**src/rtl/range_arbiter.sv**
```systemverilog
// Round-robin arbiter sharing one RangeFinder datapath between two sample streams.
// Optional in-burst gap timeout is enabled by defining RANGE_ARB_TIMEOUT_EN.

module range_arbiter #(
    parameter int WIDTH      = 10,
    parameter int RESULT_LAT = 1,
    parameter int TIMEOUT    = 255
) (
    input  logic             clock,
    input  logic             reset,
    input  logic [1:0]       ch_req,
    input  logic [1:0]       ch_valid,
    input  logic [1:0]       ch_last,
    input  logic [WIDTH-1:0] ch0_data,
    input  logic [WIDTH-1:0] ch1_data,
    output logic [1:0]       grant,
    output logic [WIDTH-1:0] rf_data_in,
    output logic             rf_go,
    output logic             rf_finish,
    input  logic [WIDTH-1:0] rf_range,
    input  logic             rf_debug_error,
    output logic [WIDTH-1:0] result,
    output logic             result_ch,
    output logic             result_err,
    output logic             result_valid
);

    typedef enum logic [1:0] {
        IDLE,
        STREAM,
        DRAIN,
        REPORT
    } state_t;

    localparam logic [1:0] LAT_LAST = 2'(RESULT_LAT - 1);

    if (RESULT_LAT < 1 || RESULT_LAT > 3 || TIMEOUT < 1) begin : g_param_check
        $error("range_arbiter: RESULT_LAT must be 1..3 and TIMEOUT at least 1");
    end

    state_t           state;
    state_t           state_d;
    logic             ptr;
    logic             owner;
    logic             first_q;
    logic             err_q;
    logic [1:0]       lat_cnt;
    logic [WIDTH-1:0] held_q;
    logic             sel;
    logic             accept;
    logic             force_end;
    logic             timeout_hit;
    logic [WIDTH-1:0] sample;

    // The pointer channel wins a tie; otherwise whichever channel is requesting.
    assign sel    = ch_req[ptr] ? ptr : ~ptr;
    assign sample = owner ? ch1_data : ch0_data;

`ifdef RANGE_ARB_TIMEOUT_EN
    localparam int GAP_W = $clog2(TIMEOUT + 1);

    logic [GAP_W-1:0] gap_cnt;

    always_ff @(posedge clock) begin
        if (reset || state != STREAM || accept) begin
            gap_cnt <= '0;
        end else if (!timeout_hit) begin
            gap_cnt <= gap_cnt + GAP_W'(1);
        end
    end

    assign timeout_hit = (gap_cnt == GAP_W'(TIMEOUT));
`else
    assign timeout_hit = 1'b0;
`endif

    always_comb begin
        state_d      = state;
        accept       = 1'b0;
        force_end    = 1'b0;
        rf_go        = 1'b0;
        rf_finish    = 1'b0;
        result_valid = 1'b0;
        rf_data_in   = held_q;
        case (state)
            IDLE: begin
                if (|ch_req) state_d = STREAM;
            end
            STREAM: begin
                accept = grant[owner] & ch_valid[owner];
                // An accepted last sample ends the burst cleanly even if the request drops with it.
                force_end = !(accept && ch_last[owner]) && (!ch_req[owner] || timeout_hit);
                if (accept) rf_data_in = sample;
                rf_go     = accept & first_q;
                rf_finish = (accept & ch_last[owner]) | force_end;
                if (rf_finish) state_d = DRAIN;
            end
            DRAIN: begin
                if (lat_cnt == LAT_LAST) state_d = REPORT;
            end
            REPORT: begin
                result_valid = 1'b1;
                state_d      = IDLE;
            end
            default: state_d = IDLE;
        endcase
    end

    always_ff @(posedge clock) begin
        if (reset) begin
            state      <= IDLE;
            grant      <= '0;
            ptr        <= 1'b0;
            owner      <= 1'b0;
            first_q    <= 1'b1;
            err_q      <= 1'b0;
            lat_cnt    <= '0;
            held_q     <= '0;
            result     <= '0;
            result_ch  <= 1'b0;
            result_err <= 1'b0;
        end else begin
            state <= state_d;
            case (state)
                IDLE: begin
                    if (|ch_req) begin
                        owner   <= sel;
                        grant   <= sel ? 2'b10 : 2'b01;
                        first_q <= 1'b1;
                        err_q   <= 1'b0;
                    end
                end
                STREAM: begin
                    if (accept) begin
                        held_q  <= sample;
                        first_q <= 1'b0;
                    end
                    if (rf_finish) begin
                        grant   <= '0;
                        lat_cnt <= '0;
                        err_q   <= force_end;
                    end
                end
                DRAIN: begin
                    lat_cnt <= lat_cnt + 2'd1;
                    if (state_d == REPORT) begin
                        result     <= rf_range;
                        result_ch  <= owner;
                        result_err <= rf_debug_error | err_q;
                    end
                end
                REPORT: begin
                    ptr <= ~owner;
                end
                default: ;
            endcase
        end
    end

endmodule

```
**config.mk**
```make
export PLATFORM = asap7
export DESIGN_NAME = range_arbiter
export DESIGN_NICKNAME = d
export VERILOG_FILES = /design/src/rtl/range_arbiter.sv
export SDC_FILE = /design/constraint.sdc
export NUM_CORES = 1
export LEC_CHECK = 0
export BUFFER_PORTS_ARGS = -buffer_cell BUFx4_ASAP7_75t_R
export CAP_MARGIN = 30
export CORE_AREA = 1 1 8.7 8.9
export CORNER = TC
export CTS_CLUSTER_SIZE = 40
export DETAILED_ROUTE_END_ITERATION = 12
export DIE_AREA = 0 0 9.7 9.9
export PLACE_DENSITY_LB_ADDON = 0.2
export SLEW_MARGIN = 30
export SYNTH_ARGS = -nofsm -noshare
export SYNTH_HDL_FRONTEND = slang
export SYNTH_SLANG_ARGS = --single-unit
```
**constraint.sdc**
```tcl
# times in ps, capacitances in fF
create_clock -name clock -period 300 [get_ports clock]
set_clock_uncertainty 15 [all_clocks]
set_input_delay 30 -clock clock [delete_from_list [all_inputs] [get_ports clock]]
set_output_delay 30 -clock clock [all_outputs]
set_load 1 [all_outputs]
```
==> flow_metrics.env, run 1 <==
export IMPL_synth_commonest_cells="37 x INVx1, 32 x DFFHQNx1, 31 x OR2x2"
export IMPL_hold_viol=0
export IMPL_end_kind="output port"
export IMPL_path_cells="INVx4 -> OR3x1 -> BUFx3 -> AO221x1 -> OA21x2 -> BUFx6f"
export IMPL_root_buffer="BUFx2"
export IMPL_grt_pass1_wl_um=862
export IMPL_vias_per_cell=6.09
export IMPL_fin_crit_ps=319
export IMPL_rsz0062_at_grt="true"
export IMPL_synth_area_top_cells="DFFHQNx1 38%, OA211x2 12%, OR2x2 11%"
export IMPL_max_stage_delay_ps=75
export IMPL_die_w_um=9.70
export IMPL_slew_violations=0
export IMPL_grtUsagem2_pct=15.1
export IMPL_required_ps=255
export IMPL_antenna_left=0
export IMPL_status="complete, but fails checks"
export IMPL_violations="setup timing"
export IMPL_setup_viol=12
export IMPL_place_congestion=0.498
export IMPL_synth_ff_type="DFFHQNx1"
export IMPL_period_share_pct=106
export IMPL_n_antenna_cell=0
export IMPL_cp_slowest_cell="DFFHQNx1"
export IMPL_hold_class="in2reg"
export IMPL_drc_errors=0
export IMPL_final_util_pct=59.6
export IMPL_ys_seq_area_share_pct=38.0
export IMPL_drt_total_wl_um=532
export IMPL_path_max_fanout=5
export IMPL_firstDrtPassIters=3
export IMPL_synth_seq_cells=32
export IMPL_grt_busiest_layer="M2"
export IMPL_async_flop_share_pct=0
export IMPL_worstPathArrival_ps=274
export IMPL_cts_sinks=32
export IMPL_synth_distinct_cells=24
export IMPL_worst_pin_slew_ps=90.2
export IMPL_leakage_nw=38.3
export IMPL_fillers=341
export IMPL_m4_usage_pct=3.43
export IMPL_worstSetupStartpointType="flop"
export IMPL_fp_dieArea_um2=96.0
export IMPL_yosysTopAreaCell="DFFHQNx1"
export IMPL_cts_made_buffers=5
export IMPL_worstSkewPairLatency_ps=51
export IMPL_drtIter0Drc=42
export IMPL_num_nets_final=319
export IMPL_syn_nets=242
export IMPL_rrSetupSlack_ps=38
export IMPL_io_buffers=65
export IMPL_globalRouteTotalUtil_pct=6.91
export IMPL_cp_top_family="flip-flops"
export IMPL_drive_gt1_share_pct=61.1
export IMPL_routedWlPerCell_um=1.58
export IMPL_cts_tree="done"
export IMPL_peakVddDrop_v=0.00223
export IMPL_max_slew_margin_pct=71.8
export IMPL_cp_num_buf_inv=3
export IMPL_grt_ovfl_total=0
export IMPL_use_m3_pct=12.2
export IMPL_initial_core_util_pct=42.3
export IMPL_grt_pass1_vias=2004
export IMPL_whs_ps=11.0
export IMPL_synthCells=203
export IMPL_cap_viol_max_count=0
export IMPL_clkTransAtPathRegs_ps=29
export IMPL_ctsLongestPathBuffers=2
export IMPL_worst_setup_path_type="reg2out"
export IMPL_syn_area_um2=24.5
export IMPL_syn_area_per_cell_um2=0.121
export IMPL_core_area_um2=58.0
export IMPL_dp_hpwl_um=395
export IMPL_fp_dieH_um=9.90
export IMPL_power_mw=0.324
export IMPL_max_clock_freq_mhz=3130
export IMPL_htree_levels=2
export IMPL_core_rowCount=28
export IMPL_grt_max_degree=25
export IMPL_power_density_nw_per_um2=9380
export IMPL_synth_top_area_share_pct=38.0
export IMPL_areaGrowthSynthToFinish_pct=40.8
export IMPL_vias=2046
export IMPL_io_pins=66
export IMPL_synth_warnings=1
export IMPL_setup_slack_ps=-19.1
export IMPL_synth_most_common_cell="INVx1"
==> through the flow <==
stage	std cells	worst slack (ps)	TNS (ps)	area (um^2)
floorplan	203	51.0	0	24.5
global placement	319	33.0	0	32.4
detailed placement	319	32.4	0	32.4
CTS	334	-21.1	-210	34.3
global route	336	-27.6	-275	34.5
finish	336	-19.1	-176	34.5
==> worst reg2reg max path: cells and delay by family (launching register included) <==
family,cells,stage delay (ps)
compound gates,2,58
buf+inv,3,68
flops,1,75
simple gates,1,36
==> logic make-up (layout without fill, tap and decap cells) <==
logic type             Yosys count  in the layout  share of synthesized area, %
flip-flops                      32             32                          38.0
AO/OA/AOI/OAI                   57             57                          27.8
buffers and inverters           54            131                          12.2
AND/OR/NAND/NOR                 60             60                          21.9
==> final timing paths <==
kind                start             to  depth (start not counted)
hold / removal      reset        first_q                          4
setup reg to reg    owner      held_q[5]                          6
setup / recovery    owner  rf_data_in[8]                          6
hold reg to reg   first_q        first_q                          1
==> area by class of cell <==
type                       count  area (um^2)  area share (%)
clock buffer                   7        0.598            1.73
tap                           56         1.63            4.73
inverter                      40         1.82            5.28
sequential                    32         9.35            27.1
timing repair buffer          84         8.82            25.5
multi-input combinational    117         12.3            35.7
==> power by group <==
part	switching (mW)	internal, mW
registers	0.00596	0.143
logic	0.0405	0.0637
clock network	0.0417	0.0291
total	0.0881	0.236
==> registers in the layout, indices dropped and copies added, names as in the netlist <==
| register | count |
|---|---|
| held_q | 10 |
| result | 10 |
| grant | 2 |
| lat_cnt | 2 |
| state | 2 |
| err_q | 1 |
| first_q | 1 |
| owner | 1 |
| ptr | 1 |
| result_ch | 1 |
| result_err | 1 |
==> cells in the final DEF, fill, tap and decap left out, drive strengths merged <==
cell / instances
OR3: 6
INV: 40
OR2: 31
AND3: 1
OAI21: 1
OR4: 4
AOI21: 2
AO32: 1
OAI22: 1
AND4: 5
BUF: 91
NAND2: 4
AO221: 10
AO21: 2
AO31: 1
AND2: 5
OA211: 25
NOR2: 4
OA21: 14
DFFHQN: 32
==> routing by layer <==
layer  wire [um]  vias up
M2           209     1029
M4            54       47
M7             0        -
M3           233      132
M6             0        0
M1             -      838
M5            35        0
==> timing repair <==
action / 4_1_cts / 5_1_grt
pin swaps: 13 / 2
setup buffers: 3 / 2
resized for setup: 28 / 3
gates cloned: 3 / 0
setup endpoints to repair: 12 / 12
hold endpoints to repair: 3 / 0
hold buffers: 2 / 0
No activity file was read; power rests on OpenSTA's default activity.
==> run 2, diff against run 1 <==
--- a/config.mk
+++ b/config.mk
@@ -7,12 +7,15 @@
 export LEC_CHECK = 0
 export BUFFER_PORTS_ARGS = -buffer_cell BUFx4_ASAP7_75t_R
 export CAP_MARGIN = 30
-export CORE_AREA = 1 1 8.7 8.9
+export CELL_PAD_IN_SITES_DETAIL_PLACEMENT = 1
+export CELL_PAD_IN_SITES_GLOBAL_PLACEMENT = 1
+export CORE_AREA = 1 1 9.2 9.4
 export CORNER = TC
 export CTS_CLUSTER_SIZE = 40
 export DETAILED_ROUTE_END_ITERATION = 12
-export DIE_AREA = 0 0 9.7 9.9
+export DIE_AREA = 0 0 10.2 10.4
 export PLACE_DENSITY_LB_ADDON = 0.2
+export SETUP_SLACK_MARGIN = 5.0
 export SLEW_MARGIN = 30
 export SYNTH_ARGS = -nofsm -noshare
 export SYNTH_HDL_FRONTEND = slang
==> run 2 against run 1 <==
Against the previous run: the flow still finishes with violations (setup timing); critical path depth is the same; sequential cell count stayed put; core utilization shrank 7.0 points; total power up 1.5%; sequential power is essentially flat; design area grew 0.55%; cell count rose by 1.5%; critical endpoint unchanged; largest cell class unchanged.
==> flow_metrics.env, run 2 (synthesis gave the netlist of run 1 again) <==
export IMPL_n_antenna_cell=0
export IMPL_place_congestion=0.504
export IMPL_power_density_nw_per_um2=9460
export IMPL_power_mw=0.329
export IMPL_m4_usage_pct=3.03
export IMPL_core_rowCount=30
export IMPL_stdcell_count=341
export IMPL_worstSkewPairLatency_ps=52
export IMPL_use_m3_pct=12.1
export IMPL_dpl_cell_area_um2=32.5
export IMPL_grt_ovfl_total=0
export IMPL_grtUsagem2_pct=14.8
export IMPL_drive_gt1_share_pct=61.2
export IMPL_max_slew_margin_pct=67.1
export IMPL_required_ps=255
export IMPL_worst_setup_path_type="reg2out"
export IMPL_drt_total_wl_um=587
export IMPL_fin_crit_ps=322
export IMPL_rsz0062_at_grt="true"
export IMPL_cap_viol_max_count=0
export IMPL_cts_sinks=32
export IMPL_mostFrequentLayoutCell="BUFx4"
export IMPL_grt_busiest_layer="M2"
export IMPL_design_area_um2=34.7
export IMPL_worstSetupStartpointType="flop"
export IMPL_setup_viol=12
export IMPL_post_place_ws_ps=14.9
export IMPL_drtIter0Drc=53
export IMPL_io_buffers=65
export IMPL_antenna_left=0
export IMPL_drc_errors=0
export IMPL_layout_common_cells="54 x BUFx4, 37 x INVx1, 32 x DFFHQNx1"
export IMPL_end_kind="output port"
export IMPL_worst_pin_slew_ps=105
export IMPL_globalRouteTotalUtil_pct=6.90
export IMPL_ctsLongestPathBuffers=2
export IMPL_num_nets_final=319
export IMPL_root_buffer="BUFx2"
export IMPL_htree_levels=2
export IMPL_areaGrowthSynthToFinish_pct=41.5
export IMPL_vias_per_cell=6.06
export IMPL_peakVddDrop_v=0.00204
export IMPL_cts_tree="done"
export IMPL_initial_core_util_pct=37.2
export IMPL_whs_ps=8.00
export IMPL_die_w_um=10.2
export IMPL_leakage_nw=38.5
export IMPL_grt_pass1_wl_um=918
export IMPL_path_max_fanout=5
export IMPL_hold_viol=0
export IMPL_max_clock_freq_mhz=3110
export IMPL_wl_m3_um=253
export IMPL_grt_pass1_vias=2031
export IMPL_dp_hpwl_um=432
export IMPL_vias=2068
export IMPL_rrSetupSlack_ps=40
export IMPL_routedWlPerCell_um=1.72
export IMPL_period_share_pct=107
export IMPL_core_area_um2=66.0
export IMPL_slew_violations=0
export IMPL_cts_made_buffers=5
export IMPL_drt_m2_wl_um=233
export IMPL_fp_dieArea_um2=106
export IMPL_reg_largest_list="held_q (10), result (10)"
export IMPL_hold_class="in2reg"
export IMPL_firstDrtPassIters=4
export IMPL_setup_slack_ps=-21.8
export IMPL_place_inst=323
export IMPL_worstPathArrival_ps=277
export IMPL_clkTransAtPathRegs_ps=33
export IMPL_io_pins=66
export IMPL_fp_dieH_um=10.4
export IMPL_m4WireLength_um=49
export IMPL_violations="setup timing"
export IMPL_status="complete, but fails checks"
export IMPL_grt_max_degree=17
## run 2: cell types whose count changed in the layout (fill, tap and decap cells not counted)
cell | previous run | this run
AND2x2 | 3 | 4
AND2x4 | 2 | 1
BUFx3 | 14 | 13
BUFx6f | 12 | 13
DFFHQNx1 | 31 | 32
DFFHQNx2 | 1 | 0
INVx3 | 0 | 1
OR3x1 | 6 | 5
OR3x2 | 0 | 1
## run 2: worst paths after layout
path / endpoint / cells after the start / from
min reg2reg: first_q / 1 / first_q
max: rf_data_in[8] / 6 / owner
max reg2reg: result[8] / 4 / state[1]
min: err_q / 4 / ch_req[1]
## run 2: power breakdown
part           switching, mW  internal (mW)  total (mW)  leakage [nW]
clock network         0.0452         0.0304      0.0756         0.691
registers            0.00531          0.143       0.148          7.07
logic                 0.0418         0.0633       0.105          30.8
total                 0.0923          0.236       0.329          38.5
## run 2: worst max-delay path, stage by stage, from the launching register on
cell	delay (ps)
DFFHQNx1	75
INVx4	12
OR3x1	37
BUFx3	27
AO221x1	35
OA21x2	21
BUFx6f	17
## run 2: area by class of cell
cell class	count	area (um^2)
Sequential cell	32	9.33
Inverter	40	1.82
Fill cell	481	31.3
Clock inverter	1	0.0729
Timing Repair Buffer	84	8.88
Clock buffer	7	0.598
Tap cell	60	1.75
Multi-Input combinational cell	117	12.3
## run 2: routing by layer
| layer | vias up | part of all wire, % |
|---|---|---|
| M1 | 839 | - |
| M2 | 1081 | 40 |
| M3 | 105 | 43 |
| M4 | 43 | 8.3 |
| M5 | 0 | 8.5 |
| M6 | 0 | 0 |
| M7 | - | 0 |
## run 2: timing repair
item,4_1_cts,5_1_grt
gates cloned,3,0
endpoints found under the hold margin,3,0
pin swaps,14,8
hold buffers,2,0
resized for setup,30,0
endpoints found under the setup margin,12,12
setup buffers,4,1
## run 2: metrics by stage
stage	util, %	setup TNS, ps
floorplan	-	0
finish	52.6	-216
global placement	49.2	0
global route	52.6	-334
CTS	52.5	-250
detailed placement	49.2	0
==> run 3, diff against run 2 <==
--- a/config.mk
+++ b/config.mk
@@ -7,13 +7,11 @@
 export LEC_CHECK = 0
 export BUFFER_PORTS_ARGS = -buffer_cell BUFx4_ASAP7_75t_R
 export CAP_MARGIN = 30
-export CELL_PAD_IN_SITES_DETAIL_PLACEMENT = 1
-export CELL_PAD_IN_SITES_GLOBAL_PLACEMENT = 1
-export CORE_AREA = 1 1 9.2 9.4
+export CORE_AREA = 1 1 8.1 8.3
 export CORNER = TC
 export CTS_CLUSTER_SIZE = 40
 export DETAILED_ROUTE_END_ITERATION = 12
-export DIE_AREA = 0 0 10.2 10.4
+export DIE_AREA = 0 0 9.1 9.3
 export PLACE_DENSITY_LB_ADDON = 0.2
 export SETUP_SLACK_MARGIN = 5.0
 export SLEW_MARGIN = 30
==> run 3 against run 2 <==
Against the previous run: the run still ends with setup timing unresolved; non-clock buffer count increased by 5; core utilization increased by 19 points; sequential power about the same; via count increased by 0.19%; sequential share of layout area decreased by 0.76 points; cell count decreased by 0.88%; total power increased by 13%; combinational power increased by 6%; maximum frequency increased by 2.8%; wire length decreased by 12%; sequential cell count unchanged; largest cell class unchanged.
==> flow_metrics.env, run 3 (synthesis gave the netlist of run 1 again) <==
export IMPL_max_clock_freq_mhz=3190
export IMPL_place_congestion=0.496
export IMPL_fin_crit_ps=313
export IMPL_fp_dieArea_um2=84.6
export IMPL_violations="setup timing"
export IMPL_cts_sinks=32
export IMPL_whs_ps=7.20
export IMPL_worst_pin_slew_ps=140
export IMPL_max_slew_margin_pct=56.1
export IMPL_post_place_ws_ps=16.8
export IMPL_clkTransAtPathRegs_ps=34
export IMPL_num_nets_final=324
export IMPL_grt_ovfl_total=0
export IMPL_routedWlPerCell_um=1.53
export IMPL_drt_total_wl_um=516
export IMPL_grt_pass1_wl_um=841
export IMPL_grt_max_degree=24
export IMPL_leakage_nw=41.1
export IMPL_fillers=260
export IMPL_end_kind="output port"
export IMPL_multi_input_area_um2=12.4
export IMPL_rsz0062_at_grt="true"
export IMPL_vias=2072
export IMPL_vias_per_cell=6.13
export IMPL_dpl_cell_area_um2=32.3
export IMPL_worstSkewPairLatency_ps=52
export IMPL_worstSetupStartpointType="flop"
export IMPL_htree_levels=2
export IMPL_worstPathArrival_ps=268
export IMPL_peakVddDrop_v=0.00317
export IMPL_ctsLongestPathBuffers=2
export IMPL_n_antenna_cell=0
export IMPL_drtIter0Drc=51
export IMPL_final_util_pct=72.0
export IMPL_power_density_nw_per_um2=10400
export IMPL_fp_dieH_um=9.30
export IMPL_cts_made_buffers=5
export IMPL_areaGrowthSynthToFinish_pct=45.6
export IMPL_drive_gt1_share_pct=62.6
export IMPL_root_buffer="BUFx2"
export IMPL_globalRouteTotalUtil_pct=7.81
export IMPL_slew_violations=0
export IMPL_drc_errors=0
export IMPL_hold_class="in2reg"
export IMPL_setup_viol=12
export IMPL_period_share_pct=104
export IMPL_grt_pass1_vias=2035
export IMPL_initial_core_util_pct=49.4
export IMPL_cap_viol_max_count=0
export IMPL_firstDrtPassIters=4
export IMPL_io_buffers=65
export IMPL_io_pins=66
export IMPL_antenna_left=0
export IMPL_core_rowCount=26
export IMPL_hold_viol=0
export IMPL_core_area_um2=49.7
export IMPL_design_area_um2=35.7
export IMPL_layout_common_cells="53 x BUFx4, 37 x INVx1, 32 x DFFHQNx1"
export IMPL_setup_slack_ps=-13.1
export IMPL_worst_setup_path_type="reg2out"
export IMPL_status="complete, but fails checks"
export IMPL_path_max_fanout=5
export IMPL_mostFrequentLayoutCell="BUFx4"
export IMPL_dp_hpwl_um=376
export IMPL_die_w_um=9.10
export IMPL_required_ps=255
export IMPL_final_seq_area_um2=9.33
export IMPL_reg_largest_list="held_q (10), result (10)"
export IMPL_cts_tree="done"
[run 3: final cells by class]
cell class | instances | share of cell area, %
clock buffer | 7 | 2.82
clock inverter | 1 | 0.204
inverter | 40 | 5.10
multi-input combinational | 117 | 34.7
sequential | 32 | 26.1
tap | 52 | 4.24
timing repair buffer | 89 | 26.8
[run 3: path summary, 6_finish.rpt]
check             from  slack [ps]  depth (start not counted)             to
max reg2reg      owner          19                          9       state[1]
max              owner         -13                          6  rf_data_in[0]
min reg2reg    first_q          37                          1        first_q
min          ch_req[1]           7                          4          err_q
[run 3: timing repair]
item / in CTS / in global routing
gates cloned: 1 / 0
endpoints found under the setup margin: 12 / 12
pin swaps: 9 / 10
gates resized for setup: 36 / 1
setup buffers: 9 / 3
hold buffers: 2 / 0
endpoints found under the hold margin: 3 / 0
[run 3: metal layers]
metal | wire [um] | vias up | global-route usage, %
M1 | - | 849 | -
M3 | 225 | 134 | 13.7
M6 | 0 | 0 | 0
M7 | 0 | - | 0
M2 | 185 | 1032 | 16.5
M5 | 46 | 2 | 4.80
M4 | 59 | 55 | 3.72
[run 3: metrics by stage]
stage	cells	total power, mW	TNS [ps]
2_1_floorplan	203	0.215	0
3_3_place_gp	315	0.250	0
3_5_place_dp	315	0.251	0
4_1_cts	335	0.370	-166
5_1_grt	338	0.381	-230
6_report	338	0.370	-135
[run 3: critical path, stage by stage (launching register included)]
cell      delay, ps
DFFHQNx1         72
INVx4            11
OR3x2            40
BUFx6f           22
AO221x1          33
OA21x2           21
BUFx6f           17
[run 3: where the power goes]
group / switching (mW) / internal [mW]
clock: 0.0467 / 0.0652
combinational: 0.0429 / 0.0678
sequential: 0.00517 / 0.143
total: 0.0948 / 0.276
